[config.mk]
export PLATFORM = ihp-sg13g2
export DESIGN_NAME = i2c_slave
export DESIGN_NICKNAME = d
export VERILOG_FILES = /design/src/rtl/i2c_slave.sv
export SDC_FILE = /design/constraint.sdc
export NUM_CORES = 1
export LEC_CHECK = 0
export ABC_AREA = 1
export BUFFER_PORTS_ARGS = -buffer_cell sg13g2_buf_2
export CAP_MARGIN = 20
export CORE_ASPECT_RATIO = 0.9
export CORE_MARGIN = 18
export CORE_UTILIZATION = 50
export CTS_CLUSTER_DIAMETER = 200
export DETAILED_ROUTE_END_ITERATION = 8
export GPL_TIMING_DRIVEN = 0
export PLACE_DENSITY = 0.71
export SLEW_MARGIN = 40
export SYNTH_ARGS = -nofsm -noshare
export SYNTH_HDL_FRONTEND = slang
export SYNTH_SLANG_ARGS = --single-unit
[constraint.sdc]
create_clock -name clk -period 1.8 [get_ports clk]
set_clock_uncertainty 0.1 [all_clocks]
set_input_delay 0.18 -clock clk [delete_from_list [all_inputs] [get_ports clk]]
set_output_delay 0.18 -clock clk [all_outputs]
set_load 0.05 [all_outputs]
[src/rtl/i2c_slave.sv]
// I2C target (responder). Oversamples SCL/SDA on clk, detects START/STOP,
// matches a 7-bit address, delivers write bytes to the core and fetches read
// bytes through a tx_req/tx_data handshake. SDA is open-drain only.
//
// Ports:
//   clk       system clock, at least 8x SCL
//   res       synchronous active-low reset
//   scl_in    raw SCL pin level (asynchronous)
//   sda_in    raw SDA pin level (asynchronous)
//   sda_oe    1 = pull SDA low, 0 = release
//   rx_data   last received write byte
//   rx_valid  one-cycle strobe for rx_data
//   rx_first  with rx_valid, marks the first data byte after the address
//   tx_req    one-cycle request for the next read byte
//   tx_data   read byte, sampled at the SCL fall after tx_req
//   busy      high from address match until the next STOP or START
module i2c_slave #(
  parameter logic [6:0] SLAVE_ADDR = 7'h3e
) (
  input  logic       clk,
  input  logic       res,
  input  logic       scl_in,
  input  logic       sda_in,
  output logic       sda_oe,
  output logic [7:0] rx_data,
  output logic       rx_valid,
  output logic       rx_first,
  output logic       tx_req,
  input  logic [7:0] tx_data,
  output logic       busy
);

  typedef enum logic [2:0] {
    StIdle, StAddr, StAddrAck, StWrite, StWriteAck, StRead, StMack, StIgnore
  } state_e;

  // [1:0] two-flop synchronizer, [2] history flop
  logic [2:0] scl_q, sda_q;
  logic       scl_s, sda_s, scl_rise, scl_fall, start, stop;

  state_e     state_q, state_d;
  logic [3:0] cnt_q, cnt_d;
  logic [7:0] sr_q, sr_d;
  logic       rw_q, rw_d;
  logic       ack_q, ack_d;
  logic       first_q, first_d;
  logic       sda_oe_q, sda_oe_d;
  logic [7:0] rx_data_q, rx_data_d;
  logic       rx_valid_q, rx_valid_d;
  logic       rx_first_q, rx_first_d;
  logic       tx_req_q, tx_req_d;
  logic       busy_q, busy_d;

  assign scl_s    = scl_q[1];
  assign sda_s    = sda_q[1];
  assign scl_rise = scl_s & ~scl_q[2];
  assign scl_fall = ~scl_s & scl_q[2];
  assign start    = scl_s & ~sda_s & sda_q[2];
  assign stop     = scl_s & sda_s & ~sda_q[2];

  always_comb begin
    state_d    = state_q;
    cnt_d      = cnt_q;
    sr_d       = sr_q;
    rw_d       = rw_q;
    ack_d      = ack_q;
    first_d    = first_q;
    sda_oe_d   = sda_oe_q;
    rx_data_d  = rx_data_q;
    rx_valid_d = 1'b0;
    rx_first_d = 1'b0;
    tx_req_d   = 1'b0;
    busy_d     = busy_q;

    if (start) begin
      state_d  = StAddr;
      cnt_d    = 4'd0;
      sda_oe_d = 1'b0;
      busy_d   = 1'b0;
    end else if (stop) begin
      state_d  = StIdle;
      cnt_d    = 4'd0;
      sda_oe_d = 1'b0;
      busy_d   = 1'b0;
    end else begin
      case (state_q)
        StIdle: ;
        StAddr: begin
          if (scl_rise) begin
            sr_d  = {sr_q[6:0], sda_s};
            cnt_d = cnt_q + 4'd1;
            if (cnt_q == 4'd7) begin
              rw_d = sda_s;
              if (sr_q[6:0] != SLAVE_ADDR) state_d = StIgnore;
            end
          end else if (scl_fall && cnt_q == 4'd8) begin
            // Only a matching address survives to the 8th fall
            state_d  = StAddrAck;
            sda_oe_d = 1'b1;
            busy_d   = 1'b1;
          end
        end
        StAddrAck: begin
          if (scl_rise && rw_q) begin
            tx_req_d = 1'b1;
          end else if (scl_fall) begin
            if (rw_q) begin
              // Bit 7 goes out on this fall, so one bit is already counted
              sr_d     = {tx_data[6:0], 1'b0};
              sda_oe_d = ~tx_data[7];
              cnt_d    = 4'd1;
              state_d  = StRead;
            end else begin
              sda_oe_d = 1'b0;
              cnt_d    = 4'd0;
              first_d  = 1'b1;
              state_d  = StWrite;
            end
          end
        end
        StWrite: begin
          if (scl_rise) begin
            sr_d  = {sr_q[6:0], sda_s};
            cnt_d = cnt_q + 4'd1;
            if (cnt_q == 4'd7) begin
              rx_data_d  = {sr_q[6:0], sda_s};
              rx_valid_d = 1'b1;
              rx_first_d = first_q;
              first_d    = 1'b0;
            end
          end else if (scl_fall && cnt_q == 4'd8) begin
            sda_oe_d = 1'b1;
            cnt_d    = 4'd0;
            state_d  = StWriteAck;
          end
        end
        StWriteAck: begin
          if (scl_fall) begin
            sda_oe_d = 1'b0;
            cnt_d    = 4'd0;
            state_d  = StWrite;
          end
        end
        StRead: begin
          if (scl_fall) begin
            if (cnt_q == 4'd8) begin
              sda_oe_d = 1'b0;
              cnt_d    = 4'd0;
              ack_d    = 1'b0;
              state_d  = StMack;
            end else begin
              sda_oe_d = ~sr_q[7];
              sr_d     = {sr_q[6:0], 1'b0};
              cnt_d    = cnt_q + 4'd1;
            end
          end
        end
        StMack: begin
          if (scl_rise) begin
            if (!sda_s) begin
              tx_req_d = 1'b1;
              ack_d    = 1'b1;
            end else begin
              state_d = StIgnore;
            end
          end else if (scl_fall && ack_q) begin
            sr_d     = {tx_data[6:0], 1'b0};
            sda_oe_d = ~tx_data[7];
            cnt_d    = 4'd1;
            state_d  = StRead;
          end
        end
        StIgnore: sda_oe_d = 1'b0;
        default:  state_d = StIdle;
      endcase
    end
  end

  always_ff @(posedge clk) begin
    if (!res) begin
      scl_q      <= 3'b111;
      sda_q      <= 3'b111;
      state_q    <= StIdle;
      cnt_q      <= 4'd0;
      sr_q       <= 8'h00;
      rw_q       <= 1'b0;
      ack_q      <= 1'b0;
      first_q    <= 1'b0;
      sda_oe_q   <= 1'b0;
      rx_data_q  <= 8'h00;
      rx_valid_q <= 1'b0;
      rx_first_q <= 1'b0;
      tx_req_q   <= 1'b0;
      busy_q     <= 1'b0;
    end else begin
      scl_q      <= {scl_q[1:0], scl_in};
      sda_q      <= {sda_q[1:0], sda_in};
      state_q    <= state_d;
      cnt_q      <= cnt_d;
      sr_q       <= sr_d;
      rw_q       <= rw_d;
      ack_q      <= ack_d;
      first_q    <= first_d;
      sda_oe_q   <= sda_oe_d;
      rx_data_q  <= rx_data_d;
      rx_valid_q <= rx_valid_d;
      rx_first_q <= rx_first_d;
      tx_req_q   <= tx_req_d;
      busy_q     <= busy_d;
    end
  end

  assign sda_oe   = sda_oe_q;
  assign rx_data  = rx_data_q;
  assign rx_valid = rx_valid_q;
  assign rx_first = rx_first_q;
  assign tx_req   = tx_req_q;
  assign busy     = busy_q;

endmodule

==> results of run 1 <==
-- Yosys cell counts --
cell type	n	area [um^2]
nand2_1	41	298
inv_2	2	14.5
buf_1	6	43.5
or2_1	1	9.07
xnor2_1	1	14.5
nand2b_1	7	63.5
buf_8	2	47.2
inv_1	33	180
nand4_1	2	21.8
a22oi_1	1	10.8
nor2b_2	1	12.7
nand3_1	20	181
nor3_1	6	54.4
nor2b_1	10	90.7
nand3b_1	1	12.7
o21ai_1	20	181
nor2_1	27	196
buf_2	1	9.07
nor4_1	1	10.9
dfrbpq_1	37	1810
inv_4	1	10.9
nor4_2	1	21.8
inv_8	1	18.1
and2_1	2	18.1
nor2_2	21	229
tiehi	1	7.26
nand2_2	5	54.4
a21oi_1	31	281
-- worst min-delay path: stages --
cell and delay, ps:
buf_1 130, o21ai_1 60, a21oi_1 30
-- logic make-up after synthesis --
group | after synthesis | share of synthesized area
other cells | 1 | 0.00186
flops | 37 | 0.464
buf+inv | 46 | 0.0827
simple gates | 146 | 0.326
xor+xnor | 1 | 0.00372
compound gates | 52 | 0.121
-- cell type report --
type | count | area, um^2
Clock inverter | 3 | 16.3
Fill cell | 418 | 2750
Sequential cell | 37 | 1810
Tie cell | 37 | 269
Clock buffer | 9 | 131
Timing Repair Buffer | 32 | 294
Buffer | 9 | 99.8
Multi-Input combinational cell | 199 | 1760
Inverter | 37 | 223
-- repair_timing --
item,4_1_cts,5_1_grt
hold buffers,0,2
setup endpoints to repair,0,8
gates resized for setup,0,1
endpoints found under the hold margin,0,2
-- per-layer routing --
metal   GRT usage  vias up  wire, um
Metal1          -     1053         -
Metal2      0.147      825      3390
Metal3      0.114       21      3310
Metal4    0.00182        0        94
Metal5          0        -         0
-- how the worst max path moves through the flow --
stage / end / slack, ps / cells past startpoint
floorplan: sr_q[2] / 520 / 9
global placement: sr_q[4] / 280 / 8
detailed placement: sr_q[5] / 110 / 12
CTS: sr_q[2] / 110 / 12
global route: sr_q[2] / 4 / 12
finish: sr_q[2] / 130 / 12
-- per-stage QoR --
step           instance area (um^2)  total power (W)  utilization  setup slack, ps
3_5_place_dp                   4430          0.00201        0.602              115
6_report                       4610          0.00238        0.626              126
3_3_place_gp                   4370          0.00198        0.595              282
2_1_floorplan                  4170          0.00185            -              524
5_1_grt                        4610          0.00252        0.626             3.78
4_1_cts                        4570          0.00238        0.622              106
-- placed cells by master (no fill, tap or decap), types with 2 or more instances in the layout --
cell / count
a21oi_1: 31
nand4_1: 2
nor2b_1: 10
tiehi: 37
buf_2: 25
inv_1: 36
nand3_1: 20
nor2_2: 21
nor2_1: 27
nor3_1: 6
and2_1: 2
dfrbpq_1: 37
nand2b_1: 7
nand2_1: 41
nand2_2: 5
buf_4: 9
inv_2: 2
buf_1: 12
buf_8: 2
o21ai_1: 20
dlygate4sd3_1: 2
-- registers in the layout (all words and copies together) (netlist names) --
name and flops:
rx_data 8, rx_first 1, sda_oe 1, cnt_q 4, rw_q 1, sda_q 3, scl_q 3, ack_q 1
busy 1, first_q 1, sr_q 8, rx_valid 1, tx_req 1, state_q 3
-- where the power goes --
group	internal (W)	switching (W)
Combinational	0.000247	0.000386
Clock	0.000188	0.000182
Sequential	0.00128	0.0000980
==> flow_summary_export.csv, run 1 <==
group,metric,value,unit
status,status,"completed",
clock_tree,clk-insertion-delay-late,220,ps
timing,max_freq,0.597,GHz
place,place.port_buffers,23,
drt,first_pass_iters,4,
floorplan,ios,25,
power,powerDensity,518,nW/um^2
setup_path,path_cells,"buf_8, buf_1, nand2_1, nor2_2, nand2_2, o21ai_1, buf_2, buf_2, and2_1, buf_8, nor2_2, nor2_2",
setup_path,r2r_setup_slack,130,ps
drt,drt-total-wl,6790,um
global_route,grt_max_degree,9,
timing,slew_violations,0,
yosys,yosys_warnings,1,
drt,drc_errors,0,
drt,via_per_inst,5.23,
timing,rsz0062_at_grt,"false",
hold_path,hold_path.class,"in -> reg",
setup_path,crit_arrival,1680,ps
cells_and_area,antenna_cells,0,
global_route,overflow,0,
clock_tree,cts-root-buf,"buf_4",
drt,vias,1899,
drt,wl_per_cell,18.7,um
hold_path,hold_path_depth,3,
yosys,ys_seq_area_frac,0.464,
global_route,antenna_found_initial,0,
timing,setup_viol,0,
cells_and_area,drive_above_1_share,0.187,
cells_and_area,final_cells,363,
clock_tree,postCtsSetupRepairBufs,0,
hold_path,min_from,"res",
power,leakagePower,187,nW
setup_path,required,1800,ps
setup_path,crit_family,"simple AND/OR/NAND/NOR gates",
timing,worst_slew_pin_slew,287,ps
drt,drtIter0Drc,98,
setup_path,cp_common_cell,"nor2_2",
setup_path,cp-startpoint,"state_q[2]",
clock_tree,cts_buffers,9,
yosys,syn_inst,283,
floorplan,die_x,129,um
setup_path,r2r-start,"state_q[2]",
timing,hold_viol,0,
setup_path,reg2reg_depth,12,
floorplan,fp.coreArea,7350,um^2
yosys,synthDistinctLibCells,28,
floorplan,rows,21,
setup_path,startpoint_type,"flop",
setup_path,cp_slowest_cell,"dfrbpq_1",
timing,tns,0,ps
place,hpwl,5400,um
timing,period_share,0.930,
setup_path,cp_max_fo,8,
timing,drv_fanout,0,
floorplan,initial_core_util,0.531,
timing,hold_ws,110,ps
timing,relSlewSlack,0.885,
clock_tree,cts.sinks,37,
power,peakVddDrop,3400,uV
setup_path,worstReg2RegEnd,"sr_q[2]",
setup_path,critPathKind,"reg -> reg",
clock_tree,cts_buffer_depth,2,
setup_path,crit_buf_inv,5,
global_route,grt.total_usage,0.0647,
floorplan,tapCellCount,0,
floorplan,die_area,15500,um^2
yosys,syn_area,3900,um^2
cells_and_area,syn_to_final_growth,18.0,%
floorplan,die_y,120,um
job,drv_cap,0,
place,gp_congestion,0.498,
drt,ant_nets,0,
yosys,ys_ff_latch,37,
timing,post-route-min-period,1670,ps
clock_tree,cts_tree,"done",
setup_path,max_stage_delay,190,ps
clock_tree,clkTransAtPathRegs,40,ps
cells_and_area,finalNetCount,374,
setup_path,crit_path_end_kind,"flop",
place,placedCellCount,349,
clock_tree,cts_max_level,3,
yosys,syn_avg_cell_area,13.8,um^2
hold_path,holdPathEnd,"ack_q",
global_route,grt_pass1_wl,11100,um
global_route,grt_pass1_vias,1975,
(Power assumes the default switching activity.)
==> run 2: changes to the inputs <==
--- a/config.mk
+++ b/config.mk
@@ -6,15 +6,16 @@
 export NUM_CORES = 1
 export LEC_CHECK = 0
 export ABC_AREA = 1
-export BUFFER_PORTS_ARGS = -buffer_cell sg13g2_buf_2
 export CAP_MARGIN = 20
 export CORE_ASPECT_RATIO = 0.9
 export CORE_MARGIN = 18
 export CORE_UTILIZATION = 50
+export CTS_BUF_LIST = sg13g2_buf_4 sg13g2_buf_8
 export CTS_CLUSTER_DIAMETER = 200
 export DETAILED_ROUTE_END_ITERATION = 8
+export DONT_BUFFER_PORTS = 1
 export GPL_TIMING_DRIVEN = 0
-export PLACE_DENSITY = 0.71
+export PLACE_DENSITY = 0.67
 export SLEW_MARGIN = 40
 export SYNTH_ARGS = -nofsm -noshare
 export SYNTH_HDL_FRONTEND = slang
==> constraint.sdc (replaced) <==
create_clock -name clk -period 1.9 [get_ports clk]
set_clock_uncertainty 0.1 [all_clocks]
set_input_delay 0.19 -clock clk [delete_from_list [all_inputs] [get_ports clk]]
set_output_delay 0.19 -clock clk [all_outputs]
set_load 0.05 [all_outputs]
==> run 2 against run 1 <==
  * Combinational power fell by 8.7%
  * Clock-buffer cell count did not move
  * Design area fell by 4.5%
  * Register-to-register slack improved by 100 ps
  * Maximum frequency rose by 0.11%
  * Critical path depth did not move
  * Non-clock buffer count fell by 23
  * Sequential cell count did not move
  * Setup slack improved by 100 ps
  * Routed wire length fell by 4.5%
  * Utilization fell by 2.8 points
  * Highest routed layer unchanged
==> flow_summary_export.csv, run 2 (synthesis results as in run 1) <==
group,metric,value,unit
status,status,"completed",
timing,period_share,0.880,
hold_path,hold_path.class,"in -> reg",
timing,rsz0062_at_grt,"false",
clock_tree,cts_tree,"done",
clock_tree,cts-root-buf,"buf_4",
timing,drv_fanout,0,
global_route,grt.total_usage,0.0648,
power,p_total,0.00225,W
clock_tree,cts_max_level,3,
setup_path,required,1910,ps
drt,wl_per_cell,19.1,um
drt,ant_nets,0,
timing,setup_viol,0,
setup_path,startpoint_type,"flop",
drt,first_pass_iters,4,
clock_tree,cts_buffer_depth,2,
global_route,antenna_found_initial,0,
setup_path,cp_max_fo,8,
drt,via_per_inst,5.25,
place,pre_cts_slack,209,ps
power,peakVddDrop,5420,uV
place,gp_congestion,0.518,
drt,dr_wl_metal4,139,um
global_route,overflow,0,
global_route,grt_max_degree,9,
cells_and_area,most-common-layout-cells,"nand2_1, dfrbpq_1, tiehi",
timing,slew_violations,0,
drt,wl_metal3,3190,um
timing,hold_viol,0,
floorplan,die_x,129,um
drt,vias,1785,
cells_and_area,final_common_cell,"nand2_1",
global_route,grt_pass1_vias,1857,
timing,relSlewSlack,0.902,
floorplan,rows,21,
floorplan,fp.coreArea,7350,um^2
drt,drtIter0Drc,95,
drt,wl_metal2,3150,um
setup_path,crit_arrival,1680,ps
power,leakagePower,194,nW
floorplan,tapCellCount,0,
job,drv_cap,0,
timing,post-route-min-period,1670,ps
timing,worst_slew_pin_slew,245,ps
floorplan,die_area,15500,um^2
place,place.port_buffers,0,
timing,fin_ws,228,ps
setup_path,crit_path_end_kind,"flop",
clock_tree,postCtsSetupRepairBufs,0,
floorplan,die_y,120,um
place,hpwl,5170,um
drt,drt-total-wl,6480,um
clock_tree,clkTransAtPathRegs,40,ps
cells_and_area,drive_above_1_share,0.132,
clock_tree,clk-insertion-delay-late,230,ps
cells_and_area,antenna_cells,0,
cells_and_area,syn_to_final_growth,12.6,%
clock_tree,cts_buffers,9,
setup_path,critPathKind,"reg -> reg",
power,powerDensity,511,nW/um^2
drt,drc_errors,0,
clock_tree,cts.sinks,37,
floorplan,initial_core_util,0.531,
floorplan,ios,25,
global_route,grt_pass1_wl,10900,um
cells_and_area,finalNetCount,351,
timing,max_freq,0.598,GHz
timing,tns,0,ps
run 2: changes by cell type in the layout (fill, tap and decap cells not counted), sizes merged:
| cell | change |
|---|---|
| buf | -23 |
run 2: worst paths after layout:
check	from	endpoint	slack (ps)	depth (start not counted)
setup / recovery	state_q[2]	sr_q[1]	230	12
hold reg to reg	scl_q[0]	scl_q[1]	170	1
setup reg to reg	state_q[2]	sr_q[1]	230	12
hold / removal	tx_data[7]	sda_oe	40	3
run 2: cell type report:
type / count / area [um^2]
fill: 452 / 2960
sequential: 37 / 1810
multi-input combinational: 199 / 1760
tie: 37 / 269
inverter: 37 / 223
clock buffer: 9 / 131
buffer: 9 / 99.8
timing repair buffer: 9 / 85.3
clock inverter: 3 / 16.3
run 2: worst max-delay path: stages (launching register included):
cell and delay [ps]:
dfrbpq_1 190, buf_8 80, buf_2 120, nand2_1 90
nor2_2 140, nand2_2 130, o21ai_1 110, buf_2 100
buf_1 160, and2_1 150, buf_8 100, nor2_2 30
nor2_2 50
run 2: stage by stage:
stage / std cells / hold slack [ps] / instance area (um^2) / util
4_1_cts: 340 / 26.3 / 4400 / 0.598
5_1_grt: 340 / 26.1 / 4400 / 0.598
6_report: 340 / 42.4 / 4400 / 0.598
3_5_place_dp: 326 / 161 / 4220 / 0.573
3_3_place_gp: 319 / 154 / 4170 / 0.566
2_1_floorplan: 319 / 153 / 4170 / -
run 2: metal layers:
layer | global-route usage | share of wire
Metal2 | 0.143 | 0.49
Metal3 | 0.118 | 0.49
Metal4 | 0 | 0.021
Metal5 | 0 | 0
run 2: report_power, final:
part | total, W | internal, W | switching, W
registers | 0.00131 | 0.00122 | 0.0000966
clock network | 0.000355 | 0.000178 | 0.000177
logic | 0.000578 | 0.000226 | 0.000353
run 2: timing repair:
action / in CTS / in global routing
endpoints found under the setup margin: 0 / 8
resized for setup: 0 / 1
hold buffers: 2 / 0
endpoints found under the hold margin: 2 / 0
